The PDK used here is IHP SG13G2 with a modified .lib file: the timing, capacitance and power values were changed, while the .lef, .gds and wire RC files are unchanged. All results below are for the modified .lib, and differ from what the original PDK gives.

### src/rtl/wbuf_read_sched.sv
// Read scheduler for the 6-bank dual-port weight buffer: arbitrates four lane
// requests onto bank ports A/B with rotating priority and aligns response strobes to read data.
module wbuf_read_sched #(
  parameter int N_BANK = 6,
  parameter int DEPTH  = 11,
  parameter int ADDR_W = $clog2(DEPTH),
  parameter int BANK_W = $clog2(N_BANK),
  parameter int RD_LAT = 2
) (
  input  logic                   clk,
  input  logic                   rst_n,
  input  logic                   clear,
  input  logic [3:0]             req_valid,
  input  logic [3:0][BANK_W-1:0] req_bank,
  input  logic [3:0][ADDR_W-1:0] req_addr,
  output logic [3:0]             req_ready,
  output logic [3:0][BANK_W-1:0] bank_sel,
  output logic [3:0][ADDR_W-1:0] addr_sel,
  output logic [3:0]             en_sel,
  output logic [3:0]             port_sel,
  output logic [3:0]             rsp_valid,
  output logic [3:0]             rsp_err,
  output logic [15:0]            conflict_cnt
);

  // Handshake: a lane transfers when req_valid & req_ready are both high at the
  // rising edge; the lane holds req_bank/req_addr while valid and not ready.
  // req_ready is combinational and depends on all lanes' req_valid.

  logic [1:0]        ptr;
  logic [3:0]        legal;
  logic [3:0]        grant;
  logic [3:0]        gport;
  logic [3:0]        acc_err;
  logic              stall;
  logic [N_BANK-1:0] a_busy;
  logic [N_BANK-1:0] b_busy;
  logic [1:0]        lane;

  // Stage 0 lines up with en_sel; stage RD_LAT lines up with WBUF read data.
  logic [3:0] pv [RD_LAT+1];
  logic [3:0] pe [RD_LAT+1];

  always_comb begin
    for (int j = 0; j < 4; j++) begin
      legal[j] = (32'(req_bank[j]) < N_BANK) && (32'(req_addr[j]) < DEPTH);
    end
  end

  always_comb begin
    a_busy    = '0;
    b_busy    = '0;
    req_ready = '0;
    grant     = '0;
    gport     = '0;
    acc_err   = '0;
    stall     = 1'b0;
    lane      = '0;
    for (int k = 0; k < 4; k++) begin
      lane = ptr + 2'(k);
      if (req_valid[lane] && rst_n && !clear) begin
        if (!legal[lane]) begin
          req_ready[lane] = 1'b1;
          acc_err[lane]   = 1'b1;
        end else if (!a_busy[req_bank[lane]]) begin
          a_busy[req_bank[lane]] = 1'b1;
          req_ready[lane]        = 1'b1;
          grant[lane]            = 1'b1;
        end else if (!b_busy[req_bank[lane]]) begin
          b_busy[req_bank[lane]] = 1'b1;
          req_ready[lane]        = 1'b1;
          grant[lane]            = 1'b1;
          gport[lane]            = 1'b1;
        end else begin
          stall = 1'b1;
        end
      end
    end
  end

  always_ff @(posedge clk or negedge rst_n) begin
    if (!rst_n) begin
      ptr          <= '0;
      bank_sel     <= '0;
      addr_sel     <= '0;
      en_sel       <= '0;
      port_sel     <= '0;
      conflict_cnt <= '0;
      for (int i = 0; i <= RD_LAT; i++) begin
        pv[i] <= '0;
        pe[i] <= '0;
      end
    end else if (clear) begin
      ptr          <= '0;
      bank_sel     <= '0;
      addr_sel     <= '0;
      en_sel       <= '0;
      port_sel     <= '0;
      conflict_cnt <= '0;
      for (int i = 0; i <= RD_LAT; i++) begin
        pv[i] <= '0;
        pe[i] <= '0;
      end
    end else begin
      if (|grant) ptr <= ptr + 2'd1;
      if (stall && conflict_cnt != 16'hFFFF) conflict_cnt <= conflict_cnt + 16'd1;
      for (int j = 0; j < 4; j++) begin
        bank_sel[j] <= grant[j] ? req_bank[j] : '0;
        addr_sel[j] <= grant[j] ? req_addr[j] : '0;
      end
      en_sel   <= grant;
      port_sel <= gport & grant;
      // Illegal accepts ride the same pipeline so per-lane responses stay ordered.
      pv[0] <= grant | acc_err;
      pe[0] <= acc_err;
      for (int i = 1; i <= RD_LAT; i++) begin
        pv[i] <= pv[i-1];
        pe[i] <= pe[i-1];
      end
    end
  end

  assign rsp_valid = pv[RD_LAT];
  assign rsp_err   = pe[RD_LAT];

endmodule

### config.mk
export PLATFORM = ihp-sg13g2
export DESIGN_NAME = wbuf_read_sched
export DESIGN_NICKNAME = d
export VERILOG_FILES = /design/src/rtl/wbuf_read_sched.sv
export SDC_FILE = /design/constraint.sdc
export NUM_CORES = 1
export LEC_CHECK = 0
export BUFFER_PORTS_ARGS = -buffer_cell sg13g2_buf_2
export CAP_MARGIN = 20
export CORE_MARGIN = 24
export CORE_UTILIZATION = 25
export DETAILED_ROUTE_END_ITERATION = 8
export LIB_FILES = /design/modified/sg13g2_stdcell_typ_1p20V_25C.lib
export PLACE_DENSITY = 0.41
export SLEW_MARGIN = 10
export SYNTH_ARGS = -nofsm -noshare
export SYNTH_HDL_FRONTEND = slang
export SYNTH_SLANG_ARGS = --single-unit
### constraint.sdc
create_clock -name clk -period 9.1 [get_ports clk]
set_input_delay 1.82 -clock clk [delete_from_list [all_inputs] [get_ports clk]]
set_output_delay 1.82 -clock clk [all_outputs]
set_load 0.01 [all_outputs]
### ihp-sg13g2_excerpts/config.mk
# Excerpt of ihp-sg13g2/config.mk
# The design's config.mk overrides what is set with ?=.
export DONT_USE_CELLS += \
sg13g2_lgcp_1 \
sg13g2_sighold \
sg13g2_slgcp_1 \
sg13g2_dfrbp_2
export IO_PLACER_V ?= Metal2
export IO_PLACER_H ?= Metal3
export CORE_MARGIN ?= 17.5
export PLACE_DENSITY ?= 0.65
export MIN_ROUTING_LAYER    ?= Metal2
export MAX_ROUTING_LAYER    ?= Metal5
### ihp-sg13g2_excerpts/tech.lef
# Excerpt of ihp-sg13g2/lef/sg13g2_tech.lef
LAYER Metal1
  TYPE ROUTING ;
  DIRECTION HORIZONTAL ;
  PITCH 0.42 ;
  WIDTH 0.16 ;
END Metal1
LAYER Metal2
  TYPE ROUTING ;
  DIRECTION VERTICAL ;
  PITCH 0.48 ;
  WIDTH 0.20 ;
END Metal2
LAYER Metal3
  TYPE ROUTING ;
  DIRECTION HORIZONTAL ;
  PITCH 0.42 ;
  WIDTH 0.20 ;
END Metal3
LAYER Metal4
  TYPE ROUTING ;
  DIRECTION VERTICAL ;
  PITCH 0.48 ;
  WIDTH 0.20 ;
END Metal4
LAYER Metal5
  TYPE ROUTING ;
  DIRECTION HORIZONTAL ;
  PITCH 0.42 ;
  WIDTH 0.20 ;
END Metal5
# Excerpt of ihp-sg13g2/lef/sg13g2_stdcell.lef
SITE CoreSite
  CLASS CORE ;
  SIZE 0.48 BY 3.78 ;
END CoreSite
### ihp-sg13g2_excerpts/setRC.tcl
# Excerpt of ihp-sg13g2/setRC.tcl
# Resistance in kohm and capacitance in pF, per um of wire. Final timing uses extracted values instead.
set_layer_rc -layer Metal2 -resistance 2.53519E-03 -capacitance 1.69121E-04
set_layer_rc -layer Metal3 -resistance 1.54329E-03 -capacitance 1.82832E-04
set_layer_rc -layer Metal4 -resistance 6.31424E-04 -capacitance 1.66454E-04
set_layer_rc -layer Metal5 -resistance 6.84051E-04 -capacitance 8.57431E-05
set_wire_rc -signal -resistance 2.07259E-03 -capacitance 1.73072E-04
set_wire_rc -clock -resistance 2.48603E-03 -capacitance 1.44812E-04
### ihp-sg13g2_excerpts/modified/cells.lib
/* modified .lib (not the original values) */
/* Excerpt of the modified library that the flow read. It holds, for a selection of cell families,
   the type with the most total area after synthesis of the first run. Some cells of the worst setup
   path after layout of the first run are included. Delay tables are given for some arcs of that
   path, cut to the rows and columns near its slews and loads. Of an arc's conditions, only those
   that set its delay on the path are kept. Further tables are examples, with their first few index
   points only. Other cells, attributes and tables are omitted. */
/* /design/modified/sg13g2_stdcell_typ_1p20V_25C.lib (modified) */
library (sg13g2_stdcell_typ_1p20V_25C) {
  delay_model : table_lookup;
  capacitive_load_unit (1,pf);
  leakage_power_unit : "1pW";
  time_unit : "1ns";
  voltage_unit : "1V";
  input_threshold_pct_fall : 50;
  input_threshold_pct_rise : 50;
  nom_voltage : 1.2;
  output_threshold_pct_fall : 50;
  output_threshold_pct_rise : 50;
  slew_lower_threshold_pct_fall : 20;
  slew_lower_threshold_pct_rise : 20;
  slew_upper_threshold_pct_fall : 80;
  slew_upper_threshold_pct_rise : 80;
  power_lut_template (POWER_7x7ds1) {
    variable_1 : input_transition_time;
    variable_2 : total_output_net_capacitance;
  }
  lu_table_template (TIMING_DELAY_7x7ds1) {
    variable_1 : input_net_transition;
    variable_2 : total_output_net_capacitance;
  }
  power_lut_template (passive_POWER_7x1ds1) {
    variable_1 : input_transition_time;
  }
  cell (sg13g2_a22oi_1) {
    area : 10.8486;
    cell_leakage_power : 133.31;
    pin (Y) {
      direction : "output";
      function : "!((A1*A2)+(B1*B2))";
      timing () {
        related_pin : "A1";
        timing_sense : negative_unate;
        timing_type : combinational;
        when : "(A2 * B1)";
        cell_rise (TIMING_DELAY_7x7ds1) {
          index_1 ("0.0186, 0.0966, 0.174");
          index_2 ("0.001, 0.0234");
          values ( \
            "0.0578606, 0.198539", \
            "0.08777, 0.234176", \
            "0.105556, 0.26384" \
          );
        }
      }
    }
    pin (A1) {
      direction : "input";
      capacitance : 0.00322775;
      rise_capacitance : 0.00320379;
      fall_capacitance : 0.00325172;
    }
    pin (A2) {
      direction : "input";
      capacitance : 0.00321952;
      rise_capacitance : 0.00327294;
      fall_capacitance : 0.0031661;
    }
    pin (B1) {
      direction : "input";
      capacitance : 0.00315938;
      rise_capacitance : 0.00330205;
      fall_capacitance : 0.00301673;
    }
    pin (B2) {
      direction : "input";
      capacitance : 0.00313601;
      rise_capacitance : 0.00320194;
      fall_capacitance : 0.00307008;
    }
  }
  cell (sg13g2_and2_1) {
    area : 9.072;
    cell_leakage_power : 97.7031;
    pin (X) {
      direction : "output";
      function : "(A*B)";
      timing () {
        related_pin : "A";
        timing_sense : positive_unate;
        timing_type : combinational;
        cell_fall (TIMING_DELAY_7x7ds1) {
          index_1 ("0.174, 0.3294");
          index_2 ("0.0234, 0.039, 0.0648");
          values ( \
            "0.171465, 0.207089, 0.265147", \
            "0.204765, 0.240368, 0.29867" \
          );
        }
      }
    }
    pin (A) {
      direction : "input";
      capacitance : 0.00345788;
      rise_capacitance : 0.00346034;
      fall_capacitance : 0.00345541;
    }
    pin (B) {
      direction : "input";
      capacitance : 0.00344912;
      rise_capacitance : 0.00352172;
      fall_capacitance : 0.00337653;
    }
  }
  cell (sg13g2_buf_1) {
    area : 7.2576;
    cell_leakage_power : 84.9441;
    pin (X) {
      direction : "output";
      function : "A";
      timing () {
        related_pin : "A";
        timing_sense : positive_unate;
        timing_type : combinational;
        cell_fall (TIMING_DELAY_7x7ds1) {
          index_1 ("0.0186, 0.0966, 0.174, 0.3294");
          index_2 ("0.001, 0.0234, 0.039, 0.0648");
          values ( \
            "0.0447936, 0.0917073, 0.121358, 0.170143", \
            "0.0726591, 0.120816, 0.150522, 0.199346", \
            "0.0896079, 0.138944, 0.168744, 0.217698", \
            "0.112816, 0.165401, 0.195119, 0.244128" \
          );
        }
      }
    }
    pin (A) {
      direction : "input";
      capacitance : 0.00296504;
      rise_capacitance : 0.00300348;
      fall_capacitance : 0.00292661;
    }
  }
  cell (sg13g2_dfrbpq_1) {
    area : 48.9888;
    cell_leakage_power : 377.782;
    pin (Q) {
      direction : "output";
      function : "IQ";
      timing () {
        related_pin : "CLK";
        timing_sense : non_unate;
        timing_type : rising_edge;
        cell_rise (TIMING_DELAY_7x7ds1) {
          index_1 ("0.0186, 0.0966");
          index_2 ("0.001, 0.0234, 0.039");
          values ( \
            "0.190701, 0.270298, 0.323144", \
            "0.236537, 0.316836, 0.369823" \
          );
        }
      }
    }
    pin (CLK) {
      direction : "input";
      capacitance : 0.00337901;
      rise_capacitance : 0.00362261;
      fall_capacitance : 0.00309481;
      internal_power () {
        rise_power (passive_POWER_7x1ds1) {
          index_1 ("0.0186, 0.0966");
          values ( \
            "0.0128143, 0.0123662" \
          );
        }
      }
    }
    pin (D) {
      direction : "input";
      capacitance : 0.00173194;
      rise_capacitance : 0.00171963;
      fall_capacitance : 0.00174426;
    }
    pin (RESET_B) {
      direction : "input";
      capacitance : 0.00620573;
      rise_capacitance : 0.00621784;
      fall_capacitance : 0.00619562;
    }
    ff (IQ,IQN) {
      clear : "RESET_B'";
      clocked_on : "CLK";
      next_state : "D";
    }
  }
  cell (sg13g2_inv_1) {
    area : 5.4432;
    cell_leakage_power : 69.3035;
    pin (Y) {
      direction : "output";
      function : "!(A)";
      timing () {
        related_pin : "A";
        timing_sense : negative_unate;
        timing_type : combinational;
        cell_rise (TIMING_DELAY_7x7ds1) {
          index_1 ("0.0186, 0.0966, 0.174");
          index_2 ("0.001, 0.0234");
          values ( \
            "0.0185082, 0.0764072", \
            "0.0358501, 0.114641", \
            "0.0445134, 0.144927" \
          );
        }
      }
    }
    pin (A) {
      direction : "input";
      capacitance : 0.00352696;
      rise_capacitance : 0.00359062;
      fall_capacitance : 0.00346332;
    }
  }
  cell (sg13g2_mux4_1) {
    area : 38.1024;
    cell_leakage_power : 427.777;
    pin (X) {
      direction : "output";
      function : "(A0*(!S0*!S1))+(A1*(S0*!S1))+(A2*(!S0*S1))+(A3*(S0*S1))";
      timing () {
        related_pin : "A1";
        timing_sense : positive_unate;
        timing_type : combinational;
        cell_fall (TIMING_DELAY_7x7ds1) {
          index_1 ("0.0186, 0.0966");
          index_2 ("0.001, 0.0234");
          values ( \
            "0.260472, 0.388528", \
            "0.309661, 0.437825" \
          );
        }
      }
      internal_power () {
        related_pin : "S1";
        rise_power (POWER_7x7ds1) {
          index_1 ("0.0186, 0.0966, 0.174");
          index_2 ("0.001, 0.0234");
          values ( \
            "0.00765956, 0.00796774", \
            "0.00796177, 0.00833504", \
            "0.00824187, 0.0085242" \
          );
        }
      }
    }
    pin (A0) {
      direction : "input";
      capacitance : 0.00311629;
      rise_capacitance : 0.00316499;
      fall_capacitance : 0.00306759;
    }
    pin (A1) {
      direction : "input";
      capacitance : 0.00309091;
      rise_capacitance : 0.00313662;
      fall_capacitance : 0.00304521;
    }
    pin (A2) {
      direction : "input";
      capacitance : 0.00311478;
      rise_capacitance : 0.00316154;
      fall_capacitance : 0.00306802;
    }
    pin (A3) {
      direction : "input";
      capacitance : 0.00318395;
      rise_capacitance : 0.0032294;
      fall_capacitance : 0.00313849;
    }
    pin (S0) {
      direction : "input";
      capacitance : 0.00923863;
      rise_capacitance : 0.0110103;
      fall_capacitance : 0.00746693;
    }
    pin (S1) {
      direction : "input";
      capacitance : 0.00562022;
      rise_capacitance : 0.0056821;
      fall_capacitance : 0.00555834;
    }
  }
  cell (sg13g2_nand3_1) {
    area : 9.072;
    cell_leakage_power : 129.905;
    pin (Y) {
      direction : "output";
      function : "!(A*B*C)";
      timing () {
        related_pin : "C";
        timing_sense : negative_unate;
        timing_type : combinational;
        cell_fall (TIMING_DELAY_7x7ds1) {
          index_1 ("0.0186, 0.0966");
          index_2 ("0.001, 0.0234, 0.039");
          values ( \
            "0.0645807, 0.21754, 0.322551", \
            "0.093669, 0.252852, 0.358426" \
          );
        }
      }
    }
    pin (A) {
      direction : "input";
      capacitance : 0.00345572;
      rise_capacitance : 0.00349889;
      fall_capacitance : 0.00341256;
    }
    pin (B) {
      direction : "input";
      capacitance : 0.00361139;
      rise_capacitance : 0.00373789;
      fall_capacitance : 0.00348488;
    }
    pin (C) {
      direction : "input";
      capacitance : 0.003575;
      rise_capacitance : 0.0037203;
      fall_capacitance : 0.00342971;
    }
  }
  cell (sg13g2_nor2b_1) {
    area : 9.072;
    cell_leakage_power : 152.402;
    pin (Y) {
      direction : "output";
      function : "!(A+!B_N)";
      internal_power () {
        related_pin : "B_N";
        rise_power (POWER_7x7ds1) {
          index_1 ("0.0186, 0.0966, 0.174");
          index_2 ("0.001, 0.0234");
          values ( \
            "0.0033617, 0.00349056", \
            "0.00328494, 0.00344988", \
            "0.00325924, 0.00341075" \
          );
        }
      }
    }
    pin (A) {
      direction : "input";
      capacitance : 0.00374205;
      rise_capacitance : 0.00383665;
      fall_capacitance : 0.00364746;
    }
    pin (B_N) {
      direction : "input";
      capacitance : 0.00290039;
      rise_capacitance : 0.00293905;
      fall_capacitance : 0.00286175;
    }
  }
  cell (sg13g2_nor3_1) {
    area : 9.072;
    pin (Y) {
      direction : "output";
      function : "!(A+B+C)";
      timing () {
        related_pin : "C";
        timing_sense : negative_unate;
        timing_type : combinational;
        cell_fall (TIMING_DELAY_7x7ds1) {
          index_1 ("0.174, 0.3294, 0.6408");
          index_2 ("0.001, 0.0234, 0.039");
          values ( \
            "0.0514369, 0.132257, 0.168855", \
            "0.0646705, 0.176214, 0.223494", \
            "0.0809472, 0.240081, 0.304717" \
          );
        }
      }
    }
    pin (A) {
      direction : "input";
      capacitance : 0.00385405;
      rise_capacitance : 0.00380177;
      fall_capacitance : 0.00390633;
    }
    pin (B) {
      direction : "input";
      capacitance : 0.00386849;
      rise_capacitance : 0.00385619;
      fall_capacitance : 0.00388081;
    }
    pin (C) {
      direction : "input";
      capacitance : 0.00371041;
      rise_capacitance : 0.00380951;
      fall_capacitance : 0.00361132;
    }
  }
  cell (sg13g2_o21ai_1) {
    area : 9.072;
    cell_leakage_power : 158.3;
    pin (Y) {
      direction : "output";
      function : "!((A1+A2)*B1)";
      timing () {
        related_pin : "A2";
        timing_sense : negative_unate;
        timing_type : combinational;
        cell_fall (TIMING_DELAY_7x7ds1) {
          index_1 ("0.174, 0.3294, 0.6408");
          index_2 ("0.001, 0.0234");
          values ( \
            "0.0835511, 0.219394", \
            "0.100235, 0.271072", \
            "0.117555, 0.349018" \
          );
        }
      }
    }
    pin (A1) {
      direction : "input";
      capacitance : 0.00441673;
      rise_capacitance : 0.00453808;
      fall_capacitance : 0.00429539;
    }
    pin (A2) {
      direction : "input";
      capacitance : 0.00437619;
      rise_capacitance : 0.00462108;
      fall_capacitance : 0.00413129;
    }
    pin (B1) {
      direction : "input";
      capacitance : 0.00420462;
      rise_capacitance : 0.0043225;
      fall_capacitance : 0.00408673;
    }
  }
  cell (sg13g2_or4_1) {
    area : 14.5152;
    cell_leakage_power : 151.413;
    pin (X) {
      direction : "output";
      function : "(A+B+C+D)";
      timing () {
        related_pin : "A";
        timing_sense : positive_unate;
        timing_type : combinational;
        cell_rise (TIMING_DELAY_7x7ds1) {
          index_1 ("0.0186, 0.0966, 0.174");
          index_2 ("0.001, 0.0234, 0.039");
          values ( \
            "0.097272, 0.197555, 0.261181", \
            "0.159307, 0.25937, 0.323018", \
            "0.202175, 0.304016, 0.367432" \
          );
        }
      }
    }
    pin (A) {
      direction : "input";
      capacitance : 0.00307954;
      rise_capacitance : 0.00309521;
      fall_capacitance : 0.00306387;
    }
    pin (B) {
      direction : "input";
      capacitance : 0.00297161;
      rise_capacitance : 0.00301338;
      fall_capacitance : 0.00292985;
    }
    pin (C) {
      direction : "input";
      capacitance : 0.00293262;
      rise_capacitance : 0.00299329;
      fall_capacitance : 0.00287197;
    }
    pin (D) {
      direction : "input";
      capacitance : 0.00283493;
      rise_capacitance : 0.00295902;
      fall_capacitance : 0.00271083;
    }
  }
  cell (sg13g2_xor2_1) {
    area : 14.5152;
    cell_leakage_power : 162.639;
    pin (X) {
      direction : "output";
      function : "(A^B)";
      timing () {
        related_pin : "A";
        timing_sense : non_unate;
        timing_type : combinational;
        cell_rise (TIMING_DELAY_7x7ds1) {
          index_1 ("0.0186, 0.0966");
          index_2 ("0.001, 0.0234");
          values ( \
            "0.0557899, 0.181134", \
            "0.0829726, 0.212579" \
          );
        }
      }
    }
    pin (A) {
      direction : "input";
      capacitance : 0.00574527;
      rise_capacitance : 0.00581365;
      fall_capacitance : 0.00567688;
    }
    pin (B) {
      direction : "input";
      capacitance : 0.00513561;
      rise_capacitance : 0.00521677;
      fall_capacitance : 0.00505445;
    }
  }
}
# results with the modified .lib
======== Cells and area after synthesis of the first run, for the excerpt's cell types ========
cells by type
  cell type                      number  area of all instances (um^2)
  dfrbpq_1                       78      3821.1
  nor2b_1                        71      644.1
  mux4_1                         16      609.6
  a22oi_1                        43      466.5
  nand3_1                        35      317.5
  nor3_1                         25      226.8
  buf_1                          29      210.5
  and2_1                         21      190.5
  inv_1                          22      119.8
  o21ai_1                        9       81.6
  or4_1                          5       72.6
  xor2_1                         4       58.1
  types not in the excerpt (23)  182     1836.2
  total                          540     8654.9

======== Worst setup path after layout of the first run, arc by arc ========
Extracted parasitics: loads include the wires, and delays are computed at the effective capacitance, not at the whole load.
launch
  path kind ............................... input-to-output
  input arrival ........................... 1.8200 ns
arc by arc
  cell type  timing arc  edge in and out  input wire delay (ns)  input slew (ns)  load capacitance (pF)  arc delay (ns)
  buf_2      A -> X      rise -> rise     0.0001                 0.0002           0.0147                 0.0579
  nand3_1    C -> Y      rise -> fall     0.0001                 0.0336           0.0204                 0.2034
  and2_1     A -> X      fall -> fall     0.0005                 0.2091           0.0278                 0.1888
  mux4_1     A1 -> X     fall -> fall     0.0004                 0.0951           0.0190                 0.4117
  buf_1      A -> X      fall -> fall     0.0004                 0.1473           0.0324                 0.1497
  a22oi_1    A1 -> Y     fall -> rise     0.0002                 0.0907           0.0086                 0.1353
  nor3_1     C -> Y      rise -> fall     0.0001                 0.1874           0.0040                 0.0639
  a221oi_1   A2 -> Y     fall -> rise     0.0000                 0.0616           0.0215                 0.3405
  a22oi_1    A1 -> Y     rise -> fall     0.0003                 0.3451           0.0222                 0.2938
  nor3_1     A -> Y      fall -> rise     0.0002                 0.2253           0.0384                 0.4043
  o21ai_1    A2 -> Y     rise -> fall     0.0008                 0.4329           0.0045                 0.1357
  a21oi_1    A2 -> Y     fall -> rise     0.0000                 0.0940           0.0150                 0.1788
  buf_2      A -> X      rise -> rise     0.0004                 0.1691           0.0152                 0.1177
end of the path
  arrival ................................. 4.5054 ns
  data required time ...................... 7.2800 ns
  slack ................................... 2.7746 ns

# results with the modified .lib
==> summary.md, run 1 <==
| Metric | Value |
|---|---|
| Die Ht | `234 um` |
| Pin count of the biggest net entering global routing | `17` |
| Crit path capture type | `output port` |
| DRC Markers | `0` |
| Worst Path Required | `7280 ps` |
| Layout Utilization | `30.3%` |
| Relative max-transition margin | `64.2%` |
| Hpwl dp | `17,500 um` |
| Max-slew violation count | `0` |
| Initial drt markers | `214` |
| CP max stage cell | `mux4_1` |
| Power per Cell Area | `126 nW/um2` |
| # H-tree levels | `4` |
| Cts bufs inserted | `17` |
| Clock Root Buffer | `buf_8` |
| Cells after Synth | `540` |
| Clock power share | `35.5%` |
| VDD IR max | `4.82 mV` |
| Boundary pin count | `99` |
| Reg clk slew, reported paths | `20 ps` |
| Minimum clock period | `6330 ps` |
| Core area | `33,700 um2` |
| Logic gate share of total power | `19.0%` |
| Final hold vios | `0` |
| Outcome | `finished, violations left` |
| Leakage | `1500 nW` |
| Failing checks | `fanout limit` |
| Reg power frac | `45.6%` |
| RD Place Congestion | `0.520` |
| Share of cells above drive strength 1 | `18.6%` |
| Final wirelength | `21,800 um` |
| Switching Power | `0.284 mW` |
| CP cell instances | `buf_2, nand3_1, and2_1, mux4_1, buf_1, a22oi_1, nor3_1, a221oi_1, a22oi_1, nor3_1, o21ai_1, a21oi_1, buf_2` |
| DR WL/cell | `33.3 um` |
| Final period utilization | `69.5%` |
| MaxCap Viol Count | `0` |
| IO Port Bufs | `98` |
| ANT nets after route | `0` |
| CTS Buffer Depth | `2` |
| Postcts setup bufs | `0` |
| First-pass GRT wire length | `33,400 um` |
| Crit path kind | `in -> out` |
| Die width | `234 um` |
| Worst min-delay path category | `reg -> reg` |
| Die ar. | `54,800 um2` |
| Fin Setup TNS | `0 ps` |
| Via count | `4,417` |
| Pins over their fanout limit | `1` |
| Post-CTS sizing | `0` |
| Worst skew pair latency | `290 ps` |
| Synth Net Count | `575` |
| Crit path buffers/inverters | `3` |
| Starting density of the core | `25.7%` |
| Flops & latches, synth | `78` |
| Yosys warnings | `1` |
| Hold_buf cts | `0` |
| CP Launch Type | `input port` |
| Final worst clock skew | `20.3 ps` |
| Hold Crit Start | `pv[8]` |
| CP peak stage delay | `410 ps` |
| Avg Synthesized Cell Area | `16.0 um2` |
| Num rows | `48` |
| Crit path DAT | `4510 ps` |
| Hold slack | `280 ps` |
| Nets | `690` |
| Cell family with most CP delay | `compound AO/OA/AOI/OAI gates` |
| RSZ-0062 raised after global routing | `false` |
| Post-synthesis cell area | `8660 um2` |
| FF+latch area | `3820 um2` |
| Syn-to-layout area delta | `18.0%` |
| Post-synthesis sequential area ratio | `44.1%` |
| CTS Sinks | `78` |
| P_int | `1.00 mW` |
| TritonCTS clock tree | `done` |
| Yosys cell types | `35` |
| Total Routing Usage GR | `5.42%` |
| Multi-input logic area | `4350 um2` |
| DR vias/cell | `6.74` |
| FILL cells | `2,267` |
| Final setup viols | `0` |
| Fmax | `158 MHz` |
| Maximum fanout along the worst path | `8` |
| Vias in the first global route | `4,623` |
| Sw frac | `22.1%` |
| Well Taps | `0` |
| Initial antenna violation count | `0` |
| GR Overflow Total | `0` |
| Critical path origin | `req_addr[7]` |
| Worst-margin pin slew | `898 ps` |
| Reg2reg start | `ptr[0]` |
| Antenna cells | `0` |
| Drt first pass iters | `4` |
[layout by cell type (no fill, tap or decap), types with 8 or more instances in the layout]
master and instances:
a22oi_1 43, buf_2 98, nand2_1 29, nor3_1 25, nand3_1 35, nand2b_1 21
inv_1 24, a21o_1 10, nor4_1 8, nand4_1 13, buf_16 16, mux4_1 16
buf_1 38, nor2_1 38, o21ai_1 9, nor2b_1 71, a221oi_1 10, dfrbpq_1 78
a21oi_1 15, and2_1 21
[kinds of logic (layout without fill, tap and decap cells)]
logic type / Yosys count / count (layout) / share of synthesized area [%]
xor+xnor: 7 / 7 / 1.17
buf+inv: 62 / 177 / 5.58
compound gates: 89 / 89 / 11.4
flops: 78 / 78 / 44.1
mux: 19 / 19 / 7.67
simple gates: 285 / 285 / 30.0
[per-layer routing]
layer,global-route usage (%),routed length [um]
Metal2,13.5,11100
Metal3,8.69,9850
Metal4,0,899
Metal5,0,0
[registers in the layout, indices dropped and copies added, names as in the netlist]
| register | count |
|---|---|
| pe | 8 |
| rsp_err | 4 |
| conflict_cnt | 16 |
| port_sel | 4 |
| ptr | 2 |
| en_sel | 4 |
| addr_sel | 16 |
| pv | 8 |
| rsp_valid | 4 |
| bank_sel | 12 |
[stage by stage]
stage          total power, mW  area, um2  setup slack [ps]  instances
3_5_place_dp             0.834       9460              2780        636
4_1_cts                   1.29      10200              2770        655
2_1_floorplan            0.772       8660              3530        540
3_3_place_gp             0.837       9460              2810        636
6_report                  1.29      10200              2770        655
5_1_grt                   1.33      10200              2480        655
[layout make-up]
type	count	share of cell area (%)
clock buffers	17	7.33
inverters	22	1.17
repair buffers	136	11.4
multi-input cells	400	42.6
clock inverters	2	0.107
flip-flops and latches	78	37.4
[Yosys cell counts]
library cell | instances | area (um2)
a21oi_2 | 2 | 29.0
nand3b_1 | 4 | 50.8
and3_1 | 2 | 25.4
nor4_1 | 8 | 87.1
xor2_1 | 4 | 58.1
buf_4 | 3 | 43.5
nor2b_1 | 71 | 644
nor2_2 | 1 | 10.9
dfrbpq_1 | 78 | 3820
buf_1 | 29 | 210
a221oi_1 | 10 | 145
nor2_1 | 38 | 276
buf_2 | 7 | 63.5
o21ai_1 | 9 | 81.6
or2_2 | 1 | 10.9
or4_1 | 5 | 72.6
a21o_1 | 10 | 127
nor2b_2 | 1 | 12.7
buf_16 | 1 | 45.4
or2_1 | 4 | 36.3
a21oi_1 | 15 | 136
nor3_1 | 25 | 227
nand2b_1 | 21 | 191
a22oi_1 | 43 | 466
mux4_1 | 16 | 610
nor4_2 | 2 | 43.5
nand4_1 | 13 | 142
or3_1 | 3 | 38.1
and4_1 | 1 | 14.5
and2_1 | 21 | 191
xnor2_1 | 3 | 43.5
inv_1 | 22 | 120
mux2_1 | 3 | 54.4
nand2_1 | 29 | 210
nand3_1 | 35 | 318
[worst reg2reg max path, stage delays in order (launching register included)]
cell and delay, ps:
dfrbpq_1 440, buf_1 320, mux4_1 500, nor2b_1 180, a22oi_1 140, or4_1 410
nor4_1 750, mux2_1 560, nor2_2 120, nand3_1 160, or4_1 280, nand2_1 50
[worst paths after layout]
check	to	slack [ps]	depth (start not counted)
setup / recovery	req_ready[2]	2770	13
hold / removal	pv[4]	280	1
setup reg to reg	ptr[0]	5050	11
hold reg to reg	pv[4]	280	1
max in group asynchronous	bank_sel[3]	6450	5
min in group asynchronous	conflict_cnt[5]	1790	1
[power by group through the flow]
stage / Clock [mW] / Combinational (mW) / Sequential [mW]
2_1_floorplan: 0 / 0.182 / 0.590
3_3_place_gp: 0 / 0.246 / 0.590
3_5_place_dp: 0 / 0.243 / 0.591
4_1_cts: 0.463 / 0.245 / 0.586
5_1_grt: 0.478 / 0.266 / 0.588
6_report: 0.456 / 0.244 / 0.586
Power figures use the tool's default switching activity.
==> run 2: changes to the inputs <==
==> constraint.sdc (replaced) <==
create_clock -name clk -period 6.38 [get_ports clk]
set_input_delay 1.276 -clock clk [delete_from_list [all_inputs] [get_ports clk]]
set_output_delay 1.276 -clock clk [all_outputs]
set_load 0.01 [all_outputs]
# results with the modified .lib
==> run 2 against run 1 <==
Against the previous run:
- the flow still finishes with violations (fanout limit)
- clock skew up 6.4 ps
- hold slack better by 9.7 ps
- critical path depth unchanged
- clock power increased by 42%
- global-route usage about the same
- final cell count did not move
- critical endpoint is now req_ready[0]
==> summary.md, run 2 (synthesized netlist as in run 1, its figures left out) <==
| Metric | Value |
|---|---|
| Outcome | `finished, violations left (unchanged)` |
| Failing checks | `fanout limit (unchanged)` |
| R2R depth | `11 (unchanged)` |
| Die Ht | `234 um (unchanged)` |
| RSZ-0062 raised after global routing | `false (unchanged)` |
| CP peak stage delay | `440 ps (was 410 ps)` |
| Hold_buf cts | `0 (unchanged)` |
| Cts bufs inserted | `17 (unchanged)` |
| Share of cells above drive strength 1 | `18.6% (unchanged)` |
| Reg power frac | `45.6% (about the same)` |
| DRC Markers | `0 (unchanged)` |
| Clock Root Buffer | `buf_8 (unchanged)` |
| Wire length on Metal3 | `10,000 um (was 9850 um)` |
| Critical path origin | `req_addr[3] (was req_addr[7])` |
| P_int | `1.43 mW (was 1.00 mW)` |
| # H-tree levels | `4 (unchanged)` |
| ANT nets after route | `0 (unchanged)` |
| Max layer used | `Metal4 (unchanged)` |
| Sw frac | `22.0% (was 22.1%)` |
| Final hold vios | `0 (unchanged)` |
| Fin area | `10,200 um2 (unchanged)` |
| FF-to-FF setup slack | `2390 ps (was 5050 ps)` |
| Pins over their fanout limit | `1 (unchanged)` |
| Reg2reg start | `ptr[0] (unchanged)` |
| Final setup viols | `0 (unchanged)` |
| Boundary pin count | `99 (unchanged)` |
| Commonest non-fill, non-tap cell in the layout | `buf_2 (unchanged)` |
| CP max stage cell | `mux4_1 (unchanged)` |
| Power per Cell Area | `179 nW/um2 (was 126 nW/um2)` |
| Initial drt markers | `183 (was 214)` |
| Fmax | `190 MHz` |
| Worst Path Required | `5100 ps (was 7280 ps)` |
| Critical path depth | `13 (unchanged)` |
| Crit path DAT | `3990 ps (was 4510 ps)` |
| Num rows | `48 (unchanged)` |
| DR WL/cell | `33.3 um (about the same)` |
| Cell family with most CP delay | `compound AO/OA/AOI/OAI gates (unchanged)` |
| Worst-margin pin slew | `868 ps (was 898 ps)` |
| Fin Setup TNS | `0 ps (unchanged)` |
| Via count | `4,382 (was 4,417)` |
| Final worst clock skew | `26.8 ps (was 20.3 ps)` |
| Nets | `690 (unchanged)` |
| Vias in the first global route | `4,630 (was 4,623)` |
| Antenna cells | `0 (unchanged)` |
| Total Routing Usage GR | `5.43% (was 5.42%)` |
| Starting density of the core | `25.7% (unchanged)` |
| Worst min-delay path category | `reg -> reg (unchanged)` |
| Postcts setup bufs | `0 (unchanged)` |
| DR vias/cell | `6.69 (was 6.74)` |
| Post-CTS sizing | `0 (unchanged)` |
| Syn-to-layout area delta | `18.0% (unchanged)` |
| First-pass GRT wire length | `33,500 um (was 33,400 um)` |
| Crit path capture type | `output port (unchanged)` |
| IO Port Bufs | `98 (unchanged)` |
| Die width | `234 um (unchanged)` |
| Top flop regs | `addr_sel: 16 flops, conflict_cnt: 16 flops, bank_sel: 12 flops (unchanged)` |
| Max-slew violation count | `0 (unchanged)` |
| RD Place Congestion | `0.520 (unchanged)` |
| Maximum fanout along the worst path | `8 (unchanged)` |
| CP cell instances | `buf_2, nand3_1, and2_1, mux4_1, buf_1, a22oi_1, nor3_1, a221oi_1, a22oi_1, nor3_1, o21ai_1, a21oi_1, buf_2 (unchanged)` |
| WL Metal2 | `11,200 um (was 11,100 um)` |
| Area after DPL | `9460 um2 (unchanged)` |
| GR Overflow Total | `0 (unchanged)` |
| Drt first pass iters | `4 (unchanged)` |
| TritonCTS clock tree | `done (unchanged)` |
| Core area | `33,700 um2 (unchanged)` |
| Reg-to-Reg End | `ptr[0] (unchanged)` |
| CP Launch Type | `input port (unchanged)` |
| Final wirelength | `21,800 um (about the same)` |
| Relative max-transition margin | `65.4% (was 64.2%)` |
| Logic gate share of total power | `19.0% (about the same)` |
| End of the critical path | `req_ready[0] (was req_ready[2])` |
| CTS Sinks | `78 (unchanged)` |
| Minimum clock period | `5270 ps` |
| Initial antenna violation count | `0 (unchanged)` |
| Switching Power | `0.404 mW (was 0.284 mW)` |
| Most frequent cells in the layout | `98 x buf_2, 78 x dfrbpq_1, 71 x nor2b_1, 43 x a22oi_1 (unchanged)` |
| CTS Buffer Depth | `2 (unchanged)` |
| Die ar. | `54,800 um2 (unchanged)` |
| Pin count of the biggest net entering global routing | `17 (unchanged)` |
| DR WL Metal4 | `625 um (was 899 um)` |
| Clock power share | `35.4% (was 35.5%)` |
| Final period utilization | `82.6%` |
| Crit path kind | `in -> out (unchanged)` |
| Worst skew pair latency | `300 ps (was 290 ps)` |
| Leakage | `1500 nW (about the same)` |
| Reg clk slew, reported paths | `20 ps (about the same)` |
| Well Taps | `0 (unchanged)` |
| Crit path buffers/inverters | `3 (unchanged)` |
| Hpwl dp | `17,600 um (was 17,500 um)` |
| VDD IR max | `4.45 mV (was 4.82 mV)` |
| MaxCap Viol Count | `0 (unchanged)` |
==> run 2: per-stage QoR <==
step / hold WS [ps] / std cells / power, mW / worst slack (ps) / util, %
finish: 290 / 655 / 1.83 / 1110 / 30.3
global route: 274 / 655 / 1.90 / 837 / 30.3
CTS: 289 / 655 / 1.85 / 1130 / 30.3
detailed placement: 285 / 636 / 1.19 / 1140 / 28.1
global placement: 285 / 636 / 1.19 / 1180 / 28.1
floorplan: 283 / 540 / 1.10 / 1900 / -
==> run 2: how the worst min path moves through the flow <==
stage	startpoint	end	slack, ps	depth (start not counted)
floorplan	pe[8]	pe[4]	280	1
global placement	pe[10]	pe[6]	290	1
detailed placement	pe[10]	pe[6]	280	1
CTS	pe[11]	pe[7]	290	1
global route	pe[9]	pe[5]	270	1
finish	pe[9]	pe[5]	290	1
==> run 2: cell type report <==
type,count,area (um2)
sequential,78,3820
clock inverter,2,10.9
timing repair buffer,136,1160
inverter,22,120
clock buffer,17,749
multi-input combinational,400,4350
fill,2282,23500
==> run 2: power by group through the flow <==
stage	clock network (mW)	logic (mW)	registers, mW
after floorplan	0	0.259	0.842
after global placement	0	0.351	0.842
after detailed placement	0	0.347	0.842
after CTS	0.663	0.349	0.836
after global routing	0.688	0.379	0.837
final	0.649	0.348	0.836
==> run 2: metal layers <==
layer | up-vias | track usage, %
Metal5 | - | 0
Metal3 | 97 | 8.94
Metal4 | 0 | 0.0558
Metal1 | 2221 | -
Metal2 | 2064 | 13.1
==> run 2: worst register-to-register path, stage delays in order (launching register included) <==
cell and delay, ps:
dfrbpq_1 450, buf_1 320, mux4_1 490, nor2b_1 170, a22oi_1 130, or4_1 410
nor4_1 720, mux2_1 550, nor2_2 110, nand3_1 160, or4_1 280, nand2_1 50
==> run 3: changes to the inputs <==
--- a/config.mk
+++ b/config.mk
@@ -11,7 +11,7 @@
 export CORE_UTILIZATION = 25
 export DETAILED_ROUTE_END_ITERATION = 8
 export LIB_FILES = /design/modified/sg13g2_stdcell_typ_1p20V_25C.lib
-export PLACE_DENSITY = 0.41
+export PLACE_DENSITY = 0.42
 export SLEW_MARGIN = 10
 export SYNTH_ARGS = -nofsm -noshare
 export SYNTH_HDL_FRONTEND = slang
==> constraint.sdc (replaced) <==
create_clock -name clk -period 4.69 [get_ports clk]
set_input_delay 0.938 -clock clk [delete_from_list [all_inputs] [get_ports clk]]
set_output_delay 0.938 -clock clk [all_outputs]
set_load 0.01 [all_outputs]
# results with the modified .lib
==> run 3 against run 2 <==
Against the previous run:
- highest routed layer unchanged
- sequential cell count unchanged
- non-clock buffer count up 9
- design area up 0.64%
- the flow still finishes with violations (fanout limit)
- die area unchanged
- setup slack worse by 730 ps
- sequential share of layout area down 0.24 points
- hold slack about the same
- global-route usage up 0.14 points
- via count up 0.64%
- clock power up 36%
- register-to-register slack worse by 1200 ps
==> summary.md, run 3 (synthesized netlist as in run 1, its figures left out) <==
| Metric | Value |
|---|---|
| DRC Markers | `0 (unchanged)` |
| Worst skew pair latency | `300 ps (about the same)` |
| Die width | `234 um (unchanged)` |
| Well Taps | `0 (unchanged)` |
| Starting density of the core | `25.7% (unchanged)` |
| Leakage | `1500 nW (about the same)` |
| Final wirelength | `22,400 um (was 21,800 um)` |
| Post-CTS sizing | `0 (unchanged)` |
| Boundary pin count | `99 (unchanged)` |
| Core area | `33,700 um2 (unchanged)` |
| CTS Sinks | `78 (unchanged)` |
| FF-to-FF setup slack | `1220 ps (was 2390 ps)` |
| Syn-to-layout area delta | `18.8% (was 18.0%)` |
| Initial drt markers | `261 (was 183)` |
| Reg2reg start | `ptr[0] (unchanged)` |
| Hold_buf cts | `0 (unchanged)` |
| Placed Cells | `645 (was 636)` |
| Share of cells above drive strength 1 | `18.4% (was 18.6%)` |
| FILL cells | `2,292 (was 2,282)` |
| Die ar. | `54,800 um2 (unchanged)` |
| DR WL/cell | `33.7 um (was 33.3 um)` |
| Minimum clock period | `4310 ps` |
| Die Ht | `234 um (unchanged)` |
| Relative max-transition margin | `79.4% (was 65.4%)` |
| Hpwl dp | `18,100 um (was 17,600 um)` |
| CTS Buffer Depth | `2 (unchanged)` |
| Crit path kind | `in -> out (unchanged)` |
| DR vias/cell | `6.64 (was 6.69)` |
| Via count | `4,410 (was 4,382)` |
| Total Routing Usage GR | `5.57% (was 5.43%)` |
| Worst Path Required | `3750 ps (was 5100 ps)` |
| Fmax | `232 MHz` |
| IO Port Bufs | `98 (unchanged)` |
| Pin count of the biggest net entering global routing | `17 (unchanged)` |
| Top flop regs | `addr_sel: 16 flops, conflict_cnt: 16 flops, bank_sel: 12 flops (unchanged)` |
| Num rows | `48 (unchanged)` |
| Cts bufs inserted | `17 (unchanged)` |
| Antenna cells | `0 (unchanged)` |
| Final hold vios | `0 (unchanged)` |
| Postcts setup bufs | `0 (unchanged)` |
| Initial antenna violation count | `0 (unchanged)` |
| Worst-margin pin slew | `516 ps (was 868 ps)` |
| RSZ-0062 raised after global routing | `false (unchanged)` |
| Fin Setup TNS | `0 ps (unchanged)` |
| Fin area | `10,300 um2 (was 10,200 um2)` |
| # H-tree levels | `4 (unchanged)` |
| Clock Root Buffer | `buf_8 (unchanged)` |
| GR Overflow Total | `0 (unchanged)` |
| VDD IR max | `4.01 mV (was 4.45 mV)` |
| Pins over their fanout limit | `1 (unchanged)` |
| RD Place Congestion | `0.526 (was 0.520)` |
| Reg clk slew, reported paths | `20 ps (about the same)` |
| CP Launch Type | `input port (unchanged)` |
| Commonest non-fill, non-tap cell in the layout | `buf_2 (unchanged)` |
| Final worst clock skew | `23.8 ps (was 26.8 ps)` |
| MaxCap Viol Count | `0 (unchanged)` |
| First-pass GRT wire length | `34,300 um (was 33,500 um)` |
| Drt first pass iters | `4 (unchanged)` |
| Max-slew violation count | `0 (unchanged)` |
| R2R depth | `14 (was 11)` |
| Hold Crit Start | `pv[8] (was pe[9])` |
| Crit path DAT | `3370 ps (was 3990 ps)` |
| Cell count of the worst hold path | `1 (unchanged)` |
| Final period utilization | `91.8%` |
| TritonCTS clock tree | `done (unchanged)` |
| Nets | `699 (was 690)` |
| Vias in the first global route | `4,606 (was 4,630)` |
| Final setup viols | `0 (unchanged)` |
| Area after DPL | `9520 um2 (was 9460 um2)` |
| Layout Cells excl Fill | `664 (was 655)` |
| Min-Delay Endpoint | `pv[4] (was pe[5])` |
| Power per Cell Area | `243 nW/um2 (was 179 nW/um2)` |
| Maximum fanout along the worst path | `8 (unchanged)` |
| Crit path capture type | `output port (unchanged)` |
| Pwr Total | `2.50 mW (was 1.83 mW)` |
| Most frequent cells in the layout | `98 x buf_2, 78 x dfrbpq_1, 71 x nor2b_1, 47 x buf_1, 43 x a22oi_1 (was 98 x buf_2, 78 x dfrbpq_1, 71 x nor2b_1, 43 x a22oi_1)` |
| Reg-to-Reg End | `conflict_cnt[3] (was ptr[0])` |
| Failing checks | `fanout limit (unchanged)` |
| Layout Utilization | `30.5% (was 30.3%)` |
| Worst min-delay path category | `reg -> reg (unchanged)` |
| ANT nets after route | `0 (unchanged)` |
| Outcome | `finished, violations left (unchanged)` |
-- run 3: final cells by class --
type / count / area [um2] / area share, %
inverters: 22 / 120 / 1.16
clock buffers: 17 / 749 / 7.29
clock inverters: 2 / 10.9 / 0.106
flip-flops and latches: 78 / 3820 / 37.2
repair buffers: 145 / 1230 / 12.0
multi-input cells: 400 / 4350 / 42.3
-- run 3: report_power, final --
part	internal (mW)	total (mW)	switching [mW]
Sequential	1.12	1.14	0.0226
Clock	0.621	0.883	0.260
Combinational	0.206	0.482	0.276
Total	1.94	2.50	0.559
-- run 3: worst max-delay path by stage --
stage	from	end	slack, ps	cells after the start
5_1_grt	ptr[0]	req_ready[2]	120	14
2_1_floorplan	req_bank[8]	req_ready[3]	880	13
3_3_place_gp	req_bank[5]	req_ready[0]	380	14
4_1_cts	req_bank[5]	req_ready[2]	380	14
3_5_place_dp	req_bank[5]	req_ready[0]	400	14
6_report	req_bank[5]	req_ready[0]	380	14
-- run 3: per-stage QoR --
stage               setup slack [ps]  hold slack (ps)
finish                           384              290
detailed placement               404              285
global placement                 380              285
global route                     117              277
CTS                              377              288
floorplan                        881              283
-- run 3: routing by layer --
metal | wire length (um) | GRT usage, % | up-vias
Metal5 | 0 | 0 | -
Metal1 | - | - | 2250
Metal3 | 10100 | 8.96 | 91
Metal4 | 521 | 0.0876 | 0
Metal2 | 11800 | 13.7 | 2069
-- run 3: worst max-delay path, stage by stage --
cell	delay (ps)
buf_2	80
a22oi_1	210
and2_1	240
mux4_1	420
buf_1	170
a22oi_1	140
nor4_1	240
nor4_1	110
a221oi_1	210
nor3_1	100
buf_1	120
o21ai_1	110
a21oi_1	150
buf_2	110
